==> config.mk <==
export PLATFORM = asap7
export DESIGN_NAME = seq_det_ctrl
export DESIGN_NICKNAME = d
export VERILOG_FILES = /design/src/rtl/seq_det_ctrl.sv
export SDC_FILE = /design/constraint.sdc
export NUM_CORES = 1
export LEC_CHECK = 0
export BUFFER_PORTS_ARGS = -buffer_cell BUFx2_ASAP7_75t_R
export CAP_MARGIN = 40
export CORE_ASPECT_RATIO = 0.75
export CORE_UTILIZATION = 56
export CORNER = TC
export CTS_CLUSTER_SIZE = 40
export DETAILED_ROUTE_END_ITERATION = 8
export GPL_TIMING_DRIVEN = 1
export PLACE_DENSITY = 0.76
export SYNTH_ARGS = -nofsm -noshare
export SYNTH_HDL_FRONTEND = slang
export SYNTH_SLANG_ARGS = --single-unit
==> constraint.sdc <==
# times in ps, capacitances in fF
create_clock -name clk -period 460 [get_ports clk]
set_input_delay 46 -clock clk [delete_from_list [all_inputs] [get_ports clk]]
set_output_delay 46 -clock clk [all_outputs]
set_load 5 [all_outputs]
==> src/rtl/seq_det_ctrl.sv <==
// Serial pattern detector with run/window control.
// Compares the most recent cfg_len accepted bits against a programmable
// pattern. It counts matches per run and can stop a run after a fixed
// number of accepted bits.
// Ports:
//   clk, rst                 clock, async active-low reset
//   cfg_we/cfg_pattern/      configuration write; accepted only in IDLE
//   cfg_len/cfg_overlap
//   cfg_window               accepted-bit budget per run (0 = unlimited), sampled on start
//   start, stop              arm a run / abort to IDLE (stop wins)
//   in_valid, in_bit         qualified serial input
//   busy, done               registered RUN / DONE decodes
//   detected                 one-cycle match pulse
//   match_cnt                saturating match count for the current run
//   cfg_err                  sticky illegal-configuration flag
module seq_det_ctrl (
  input  logic        clk,
  input  logic        rst,
  input  logic        cfg_we,
  input  logic [7:0]  cfg_pattern,
  input  logic [3:0]  cfg_len,
  input  logic        cfg_overlap,
  input  logic [15:0] cfg_window,
  input  logic        start,
  input  logic        stop,
  input  logic        in_valid,
  input  logic        in_bit,
  output logic        busy,
  output logic        detected,
  output logic [7:0]  match_cnt,
  output logic        done,
  output logic        cfg_err
);

  localparam int unsigned PAT_W = 8;
  localparam int unsigned LEN_W = 4;
  localparam int unsigned WIN_W = 16;
  localparam int unsigned CNT_W = 8;

  typedef enum logic [1:0] {
    ST_IDLE = 2'd0,
    ST_RUN  = 2'd1,
    ST_DONE = 2'd2
  } state_e;

  state_e             state_q, state_d;
  logic [PAT_W-1:0]   pattern_q, pattern_d;
  logic [LEN_W-1:0]   len_q, len_d;
  logic               overlap_q, overlap_d;
  logic [WIN_W-1:0]   window_q, window_d;
  logic [PAT_W-1:0]   hist_q, hist_d;
  logic [LEN_W-1:0]   fill_q, fill_d;
  logic [WIN_W-1:0]   bit_cnt_q, bit_cnt_d;
  logic [CNT_W-1:0]   match_cnt_q, match_cnt_d;
  logic               detected_q, detected_d;
  logic               cfg_err_q, cfg_err_d;
  logic               busy_q, busy_d;
  logic               done_q, done_d;

  logic [PAT_W-1:0]   hist_new;
  logic [LEN_W-1:0]   fill_new;
  logic [PAT_W-1:0]   len_mask;
  logic [WIN_W-1:0]   bit_cnt_inc;
  logic               is_match;
  logic               cfg_len_ok;

  // Match is judged on the history including the bit being accepted now.
  always_comb begin
    hist_new    = {hist_q[PAT_W-2:0], in_bit};
    fill_new    = (fill_q >= LEN_W'(PAT_W)) ? LEN_W'(PAT_W) : fill_q + LEN_W'(1);
    len_mask    = PAT_W'((9'd1 << len_q) - 9'd1);
    is_match    = (fill_new >= len_q) && (((hist_new ^ pattern_q) & len_mask) == '0);
    bit_cnt_inc = bit_cnt_q + WIN_W'(1);
    cfg_len_ok  = (cfg_len != '0) && (cfg_len <= LEN_W'(PAT_W));
  end

  // Next-state and output logic.
  always_comb begin
    state_d     = state_q;
    pattern_d   = pattern_q;
    len_d       = len_q;
    overlap_d   = overlap_q;
    window_d    = window_q;
    hist_d      = hist_q;
    fill_d      = fill_q;
    bit_cnt_d   = bit_cnt_q;
    match_cnt_d = match_cnt_q;
    detected_d  = 1'b0;
    cfg_err_d   = cfg_err_q;

    // Configuration writes only land in IDLE with a legal length.
    if (cfg_we) begin
      if ((state_q == ST_IDLE) && cfg_len_ok) begin
        pattern_d = cfg_pattern;
        len_d     = cfg_len;
        overlap_d = cfg_overlap;
      end else begin
        cfg_err_d = 1'b1;
      end
    end

    case (state_q)
      ST_IDLE, ST_DONE: begin
        if (stop) begin
          state_d = ST_IDLE;
        end else if (start) begin
          state_d     = ST_RUN;
          hist_d      = '0;
          fill_d      = '0;
          bit_cnt_d   = '0;
          match_cnt_d = '0;
          cfg_err_d   = 1'b0;
          window_d    = cfg_window;
        end
      end
      ST_RUN: begin
        if (in_valid) begin
          hist_d    = hist_new;
          fill_d    = fill_new;
          bit_cnt_d = bit_cnt_inc;
          if (is_match) begin
            detected_d = 1'b1;
            if (match_cnt_q != '1) begin
              match_cnt_d = match_cnt_q + CNT_W'(1);
            end
            // Non-overlapping mode: matched bits may not seed the next match.
            if (!overlap_q) begin
              fill_d = '0;
            end
          end
        end
        if (stop) begin
          state_d = ST_IDLE;
        end else if (in_valid && (window_q != '0) && (bit_cnt_inc == window_q)) begin
          state_d = ST_DONE;
        end
      end
      default: state_d = ST_IDLE;
    endcase

    busy_d = (state_d == ST_RUN);
    done_d = (state_d == ST_DONE);
  end

  // State and output registers.
  always_ff @(posedge clk or negedge rst) begin
    if (!rst) begin
      state_q     <= ST_IDLE;
      pattern_q   <= '0;
      len_q       <= LEN_W'(1);
      overlap_q   <= 1'b1;
      window_q    <= '0;
      hist_q      <= '0;
      fill_q      <= '0;
      bit_cnt_q   <= '0;
      match_cnt_q <= '0;
      detected_q  <= 1'b0;
      cfg_err_q   <= 1'b0;
      busy_q      <= 1'b0;
      done_q      <= 1'b0;
    end else begin
      state_q     <= state_d;
      pattern_q   <= pattern_d;
      len_q       <= len_d;
      overlap_q   <= overlap_d;
      window_q    <= window_d;
      hist_q      <= hist_d;
      fill_q      <= fill_d;
      bit_cnt_q   <= bit_cnt_d;
      match_cnt_q <= match_cnt_d;
      detected_q  <= detected_d;
      cfg_err_q   <= cfg_err_d;
      busy_q      <= busy_d;
      done_q      <= done_d;
    end
  end

  assign busy      = busy_q;
  assign done      = done_q;
  assign detected  = detected_q;
  assign match_cnt = match_cnt_q;
  assign cfg_err   = cfg_err_q;

endmodule

==> results of run 1 <==
worst max-delay path by stage:
| stage | from | to | slack, ps | depth (start not counted) |
|---|---|---|---|---|
| 2_1_floorplan | bit_cnt_q[2] | done | 83 | 8 |
| 3_3_place_gp | bit_cnt_q[2] | done | 65 | 7 |
| 3_5_place_dp | bit_cnt_q[2] | done | 54 | 7 |
| 4_1_cts | bit_cnt_q[2] | busy | 52 | 7 |
| 5_1_grt | bit_cnt_q[2] | done | 41 | 7 |
| 6_report | bit_cnt_q[2] | busy | 49 | 7 |
through the flow:
stage	setup WS, ps	hold WS [ps]	instances
after floorplan	83.3	19.3	463
after global placement	64.5	60.9	564
after detailed placement	53.7	64.2	564
after CTS	51.8	0.0115	584
after global routing	41.1	1.10	600
final	49.0	2.68	600
cell usage after synthesis:
cell type,count,area (um2)
NOR2x1,37,3.24
AND4x1,9,0.919
DFFASRHQNx1,68,25.8
AO32x1,9,1.05
NAND2x1,15,1.31
AO21x2,1,0.102
OR4x1,7,0.714
OA21x2,19,1.94
OR5x1,5,0.583
OAI21x1,14,1.63
AO22x1,3,0.394
OR3x1,19,1.66
OA22x2,1,0.146
BUFx6f,3,0.437
TIEHIx1,1,0.0437
AND2x2,12,1.05
MAJx2,1,0.131
XNOR2x1,3,0.525
AO21x1,51,4.46
OA211x2,4,0.467
AND3x1,12,1.05
AO221x1,1,0.146
XOR2x2,7,1.12
BUFx2,14,1.02
AOI21x1,3,0.350
AND5x1,1,0.117
INVx1,36,1.57
OR2x2,9,0.787
OAI22x1,8,1.17
NAND3x1,1,0.160
XNOR2x2,22,3.53
worst max-delay path: stages, from the launching register on:
cell and delay, ps:
DFFASRHQNx1 81, OR5x1 82, OR4x1 60, NOR2x1 34, XNOR2x1 15, OR5x1 48
OR5x1 54, AO21x2 28
layout make-up:
type | count | area [um2]
Sequential cell | 68 | 25.8
Inverter | 36 | 1.57
Timing Repair Buffer | 75 | 5.57
Clock inverter | 3 | 0.233
Multi-Input combinational cell | 274 | 28.8
Tie cell | 68 | 2.97
Tap cell | 64 | 1.87
Fill cell | 534 | 32.6
Clock buffer | 12 | 1.47
per-layer routing:
layer	vias up	track usage (%)	routed length, um
M7	-	0	0
M6	0	0	0
M5	0	2.59	35
M4	54	3.32	116
M3	249	18.1	523
M2	2238	20.9	416
M1	1568	-	-
power by group through the flow:
| stage | combinational, mW | sequential (mW) | clock [mW] |
|---|---|---|---|
| floorplan | 0.155 | 0.193 | 0 |
| global placement | 0.169 | 0.200 | 0 |
| detailed placement | 0.171 | 0.200 | 0 |
| CTS | 0.172 | 0.196 | 0.126 |
| global route | 0.183 | 0.199 | 0.130 |
| finish | 0.175 | 0.197 | 0.124 |
kinds of logic after synthesis:
logic type / Yosys count
fa+ha+maj: 1
other cells: 1
xor+xnor: 32
simple gates: 127
flops: 68
compound gates: 114
buf+inv: 53
state kept, by name, indices dropped and copies added (netlist names):
name / cells
fill_q: 4
overlap_q: 1
detected: 1
match_cnt: 8
hist_q: 7
cfg_err: 1
window_q: 16
done: 1
pattern_q: 8
len_q: 4
bit_cnt_q: 16
busy: 1
repair_timing:
| item | in CTS | in global routing |
|---|---|---|
| endpoints found under the hold margin | 5 | 16 |
| setup buffers | 0 | 0 |
| hold buffers | 5 | 16 |
| gates resized for setup | 0 | 0 |
==> metrics, run 1 <==
Wirelength per Cell 1.82 um; Internal Power approximately 0.32 mW; die height 10.8 um; H-tree levels 3; Worst setup SP type register; synth unique cells 31; largest family of logic cells by synthesized area compound AO/OA/AOI/OAI gates; Slew HR a little under two fifths; # diodes 0; Comb power frac approximately a third; largest net degree at the start of global routing 44; CP Class reg2reg; post-synthesis adder-cell area fraction less than 1%; Num CTS Buffers 9; R2R setup slack slightly below 50 ps; Post-route DRC 0; io pins 48; Net Switching roughly 0.17 mW; post-synthesis compound-gate area fraction approximately 21%; fin util a little under 70%; register area share after synthesis 44.7%; Placer Congestion 0.539; DR vias ~4100; clock slew at reported path FFs between 20 and 25 ps; outcome finished, final reports clean; register bit total from synthesis 68; grt ovf 0; Sw Share a little over a third; beginning of the worst hold path cfg_len[1]; TritonCTS clock tree built; vias in the first global route 3716; # setup viols final 0; post-route ant nets 0; period utilisation layout 89.3%; gr usage total a little under a tenth; Sink Count between 60 and 70; Clock Path Buffers 2; initial drt markers 140; share of layout cells above drive strength 1 between 30 and 40%; clock latency on the worst-skew pair ~63 ps; Worst Path Required 518 ps; XOR/XNOR Fraction of Synth Area roughly 9%; data arrival time of the worst path between 400 and 500 ps; placed cell area 65.0 um2; Worst Hold Class in2reg; Worst setup EP type register; Critical Path Fanout Max 9; sequential power share about 40%; minimum clock period between 400 and 500 ps; worst r2r dst busy; Yosys Warn Count 1; Power per Cell Area ~7300 nW/um2; Synth Area per Inst 0.145 um2; Via-to-Cell Ratio roughly 6.8; Post-Route WL 1.09 mm; Max IR drop VDD 0.00179 V; CTS root buf BUFx4; hold depth 2; Worst Max-Slew Pin Slew 203 ps; Area growth syn-to-layout 18.4%; die area between 100 and 150 um2; Fin Setup TNS 0 ps; Core Region 101 um2; Clk pwr share around 25%; most frequent cells in the layout DFFASRHQNx1, TIEHIx1, BUFx2, AO21x1, NOR2x1; Hold Vio Cnt, Final 0; Design Area, Final 68.2 um2; Fmax around 2400 MHz; post-DP HPWL 796 um; Hold Path Sink len_q[1]; Final Power around 0.50 mW; router iterations before antenna repair 4; die width roughly 14 um; Starting Density 57.2%; unrepaired setup endpoints after global routing false; Lkg Pwr between 40 and 50 nW; mapped cell area between 50 and 60 um2; I/O Buffers 47; Slew Limit Fails 0; synthesized netlist cell count 396; Site Rows 32; Reg2Reg Launch Point bit_cnt_q[2]; first-pass GRT wire length between 1.5 and 2 mm; post-synthesis simple-gate area fraction between 20% and 30%; Worst Skew between 3 and 4 ps; Final nets between 500 and 600; Max Cap Viol 0; Reg2Reg Depth 7
Note: power is estimated with default switching activity, not from simulation.
==> run 2: changes to the inputs <==
CTS_CLUSTER_DIAMETER = 20   (was unset)
HOLD_SLACK_MARGIN = 6.0   (was unset)
PLACE_DENSITY = 0.78   (was 0.76)
==> run 2 against run 1 <==
Net effect: via count grew 1.0%; non-clock buffer count grew 5; die area is the same; global-route usage grew 0.27 points; utilization grew 0.48 points; wire length shrank 0.28%; register-to-register slack gained 2 ps; maximum frequency grew 0.55%; total power grew 1.3%.
==> metrics, run 2 (synthesis results as in run 1) <==
DR vias 4151 (+1.0%); Fin Setup TNS 0 ps (unchanged); post_cts resized 0 (unchanged); Worst Max-Slew Pin Slew 161 ps (-41.8 ps); beginning of the worst hold path stop; Clock Path Buffers 2 (unchanged); Lkg Pwr 45.7 nW (+1.1%); routed wl M3 513 um (-1.9%); initial drt markers 127 (-9.3%); Hold Vio Cnt, Final 0 (unchanged); outcome finished, final reports clean; clock slew at reported path FFs 22 ps (about the same); CTS root buf BUFx4; most common cell after layout, fill and taps aside BUFx2; Placer Congestion 0.549 (+1.9%); post-route ant nets 0 (unchanged); Clk pwr share 25.8% (+0.8 points); global routing's busiest layer M2; M2 Routed Length 427 um (+2.6%); Max Cap Viol 0 (unchanged); CP Class reg2reg; most frequent cells in the layout BUFx2, DFFASRHQNx1, TIEHIx1, AO21x1, NOR2x1; clock latency on the worst-skew pair 63 ps (about the same); Via-to-Cell Ratio 6.85 (about the same); I/O Buffers 47 (unchanged); router iterations before antenna repair 3 (-1); share of layout cells above drive strength 1 31.7% (+0.76 points); GR Util M3 18.4% (+0.24 points); vias in the first global route 3916 (+5.4%); Sw Share 34.8% (-0.36 points); Sink Count 68 (unchanged); period utilisation layout 88.8% (-0.49 points); Fmax 2450 MHz (+0.55%); Slew Limit Fails 0 (unchanged); data arrival time of the worst path 453 ps (-15 ps); Slew HR 49.7% (+13 points); Power per Cell Area 7310 nW/um2 (+0.57%); Num CTS Buffers 9 (unchanged); R2R setup slack 51 ps (+2 ps); gr usage total 9.44% (+0.27 points); largest net degree at the start of global routing 44 (unchanged); Worst Path Required 504 ps (-13 ps); Critical Path Fanout Max 9 (unchanged); sequential power share 39.1% (-0.6 points); M4 Use GR 2.95% (-0.37 points); die width 13.7 um (unchanged); io pins 48 (unchanged); first-pass GRT wire length 1.81 mm (+4.8%); Starting Density 57.2% (unchanged); Net Switching 0.175 mW (+0.25%); # diodes 0 (unchanged); Worst Skew 3.84 ps (-0.0365 ps); Worst setup EP type register; Worst setup SP type register; die height 10.8 um (unchanged); unrepaired setup endpoints after global routing false; # setup viols final 0 (unchanged); Worst Hold Class in2reg; H-tree levels 3 (unchanged); Site Rows 32 (unchanged); Post-route DRC 0 (unchanged); post-DP HPWL 789 um (-0.90%); Core Region 101 um2 (unchanged); DP Cell Count 564 (unchanged); leading registers by flop count bit_cnt_q x16, window_q x16; M2 Resource Use GR 22.0% (+1.2 points); Final Non-Filler Cells 606 (+1.0%); Internal Power 0.327 mW (+1.8%); Reg2Reg Launch Point bit_cnt_q[2]; Crit. Startpoint bit_cnt_q[2]; Post-Route WL 1.09 mm (-0.28%); minimum clock period 409 ps (-2.27 ps); Comb power frac 35.0% (-0.3 points); M4 WL 112 um (-3.4%); Area growth syn-to-layout 19.3%; grt ovf 0 (unchanged); TritonCTS clock tree built; Final nets 573 (+0.88%); Wirelength per Cell 1.79 um (-1.3%); die area 148 um2 (unchanged); Max IR drop VDD 0.00196 V (+9.3%)
run 2: repair_timing:
action | in CTS | in global routing
hold endpoints to repair | 48 | 0
hold buffers | 26 | 0
setup buffers | 0 | 0
run 2: path summary, 6_finish.rpt:
path	end	cells after the start
min	done	3
max in group asynchronous	bit_cnt_q[5]	3
min in group asynchronous	pattern_q[4]	2
max	done	7
min reg2reg	hist_q[6]	1
max reg2reg	done	7
run 2: metal layers:
| metal | up-vias | share of wire [%] |
|---|---|---|
| M6 | 0 | 0 |
| M5 | 0 | 3.1 |
| M4 | 39 | 10 |
| M2 | 2257 | 39 |
| M3 | 276 | 47 |
| M7 | - | 0 |
| M1 | 1579 | - |
run 2: layout make-up:
| cell class | instances | area [um2] |
|---|---|---|
| Multi-Input combinational cell | 274 | 28.8 |
| Tie cell | 68 | 2.97 |
| Sequential cell | 68 | 25.8 |
| Clock inverter | 2 | 0.175 |
| Tap cell | 64 | 1.87 |
| Inverter | 36 | 1.57 |
| Fill cell | 534 | 32.1 |
| Timing Repair Buffer | 80 | 5.93 |
| Clock buffer | 14 | 1.65 |
run 2: per-stage QoR:
stage | power [mW] | utilization, % | setup slack [ps] | cell area [um2] | hold WS, ps
detailed placement | 0.371 | 64.5 | 53.7 | 65.0 | 62.8
finish | 0.502 | 68.2 | 51.3 | 68.7 | 11.6
floorplan | 0.348 | - | 83.3 | 60.5 | 19.3
global placement | 0.368 | 64.5 | 64.7 | 65.0 | 60.9
CTS | 0.503 | 68.2 | 53.1 | 68.7 | 10.0
global route | 0.520 | 68.2 | 39.7 | 68.7 | 8.20
run 2: power by group through the flow:
stage | Sequential, mW | Clock (mW) | Combinational [mW]
2_1_floorplan | 0.193 | 0 | 0.155
5_1_grt | 0.199 | 0.137 | 0.184
3_3_place_gp | 0.199 | 0 | 0.169
3_5_place_dp | 0.200 | 0 | 0.171
4_1_cts | 0.196 | 0.132 | 0.175
6_report | 0.197 | 0.130 | 0.176
run 2: critical path, stage by stage (launching register included):
cell	delay (ps)
DFFASRHQNx1	81
OR5x1	82
OR4x1	59
NOR2x1	34
XNOR2x1	14
OR5x1	48
OR5x1	54
OAI21x1	15
==> run 3: changes to the inputs <==
CTS_BUF_LIST = BUFx8_ASAP7_75t_R BUFx16f_ASAP7_75t_R   (was unset)
==> run 3 against run 2 <==
Net effect: wire length is 0.64% lower; final cell count decreased by 4.3%; setup slack better by 1.6 ps; sequential share of layout area up 0.89 points; count of clock-buffer cells in the layout is 4 lower; final area shrank 2.3%; non-clock buffer count down 26; critical path depth stayed put; via count shrank 2.9%; combinational power is 2% lower; worst hold slack lost 2.9 ps; sequential power barely moved; critical path type unchanged; critical endpoint is now busy.
==> metrics, run 3 (synthesis results as in run 1) <==
final worst setup slack 52.9 ps (+1.63 ps); initial drt markers 121 (-4.7%); Num CTS Buffers 9 (unchanged); Via-to-Cell Ratio 6.95 (+1.5%); Post-Route WL 1.08 mm (-0.64%); Worst Skew 3.31 ps (-0.530 ps); Worst setup EP type register; die width 13.7 um (unchanged); Fin Setup TNS 0 ps (unchanged); post_cts resized 0 (unchanged); Worst Path Required 507 ps (+2 ps); Final nets 547 (-4.5%); Reg area 25.8 um2 (unchanged); data arrival time of the worst path 454 ps (about the same); Area growth syn-to-layout 16.5%; TritonCTS clock tree built; Hold Vio Cnt, Final 0 (unchanged); Max IR drop VDD 0.00206 V (+5.1%); clock latency on the worst-skew pair 53 ps (-10 ps); largest net degree at the start of global routing 44 (unchanged); grt ovf 0 (unchanged); vias in the first global route 3775 (-3.6%); Critical Path Fanout Max 9 (unchanged); # diodes 0 (unchanged); Core Region 101 um2 (unchanged); M4 WL 113 um (+0.89%); Site Rows 32 (unchanged); CP Class reg2reg; Worst Hold Class in2async; setup bufs post-CTS 0 (unchanged); slowest CP cell OR5x1; peak per-stage delay on the critical path 81 ps (about the same); die height 10.8 um (unchanged); Crit. Startpoint bit_cnt_q[2]; Max Cap Viol 0 (unchanged); Slew Limit Fails 0 (unchanged); Lkg Pwr 44.4 nW (-2.8%); Power per Cell Area 7660 nW/um2 (+4.7%); unrepaired setup endpoints after global routing false; Worst Max-Slew Pin Slew 160 ps (-1.31 ps); H-tree levels 3 (unchanged); Place WS 53.7 ps (unchanged); io pins 48 (unchanged); Placer Congestion 0.549 (unchanged); # setup viols final 0 (unchanged); Fmax 2460 MHz (+0.40%); outcome finished, final reports clean; Wirelength per Cell 1.86 um (+3.8%); M2 Routed Length 423 um (-0.94%); most frequent cells in the layout DFFASRHQNx1, TIEHIx1, AO21x1, BUFx2, INVx1; I/O Buffers 47 (unchanged); routed wl M3 515 um (+0.39%); share of layout cells above drive strength 1 27.9% (-3.8 points); most frequent CP cell OR5x1; Worst setup SP type register; CTS root buf BUFx8; router iterations before antenna repair 3 (unchanged); CP bufs+invs 0 (unchanged); clock slew at reported path FFs 15 ps (-6 ps); die area 148 um2 (unchanged); first-pass GRT wire length 1.78 mm (-1.8%); period utilisation layout 88.5% (-0.36 points); post-DP HPWL 789 um (unchanged); gr usage total 9.34% (-0.11 points); minimum clock period 407 ps (-1.63 ps); Post-route DRC 0 (unchanged); Sink Count 68 (unchanged); area of the multi-input gates 28.8 um2 (unchanged); Hold WS 8.60 ps (-2.95 ps); R2R setup slack 53 ps (+2 ps); Filler Cell Count 532 (-0.37%); hold buffer count at CTS 0 (-100%); leading registers by flop count bit_cnt_q x16, window_q x16; Slew HR 50.2% (+0.41 points); DR vias 4031 (-2.9%); post-route ant nets 0 (unchanged); CP delay by family, top simple AND/OR/NAND/NOR gates; fin util 66.6% (-1.6 points); Starting Density 57.2% (unchanged); Clock Path Buffers 2 (unchanged); Reg2Reg Launch Point bit_cnt_q[2]; CP Cell Sequence OR5x1, OR4x1, NOR2x1, XNOR2x1, OR5x1, OR5x1, AO21x2
run 3: cell count changes in the layout (fill, tap and decap cells not counted), sizes merged:
cell / delta
INV: +4
BUF: -30
run 3: final timing paths:
kind	to	depth (start not counted)
max	busy	7
min	pattern_q[4]	1
max reg2reg	busy	7
min reg2reg	hist_q[6]	1
max in group asynchronous	bit_cnt_q[14]	2
min in group clk	window_q[11]	2
run 3: where the power goes:
group	switching [mW]	internal, mW
Clock	0.0666	0.0776
Combinational	0.0773	0.0950
Sequential	0.0336	0.164
run 3: cell type report:
type / count / area share [%]
inverter: 36 / 2.35
tie: 68 / 4.43
timing repair buffer: 54 / 6.02
multi-input combinational: 274 / 42.8
clock inverter: 6 / 0.565
clock buffer: 10 / 2.61
sequential: 68 / 38.4
tap: 64 / 2.78
run 3: through the flow:
| step | power [mW] | area, um2 | std cells |
|---|---|---|---|
| after global routing | 0.532 | 67.1 | 580 |
| after global placement | 0.368 | 65.0 | 564 |
| after detailed placement | 0.371 | 65.0 | 564 |
| final | 0.514 | 67.1 | 580 |
| after CTS | 0.515 | 67.1 | 580 |
| after floorplan | 0.348 | 60.5 | 463 |
run 3: per-layer routing:
metal  global-route usage (%)  part of all wire (%)
M2                       22.2                    39
M5                       2.67                   2.6
M7                          0                     0
M4                       2.98                    10
M6                          0                     0
M3                       18.0                    48
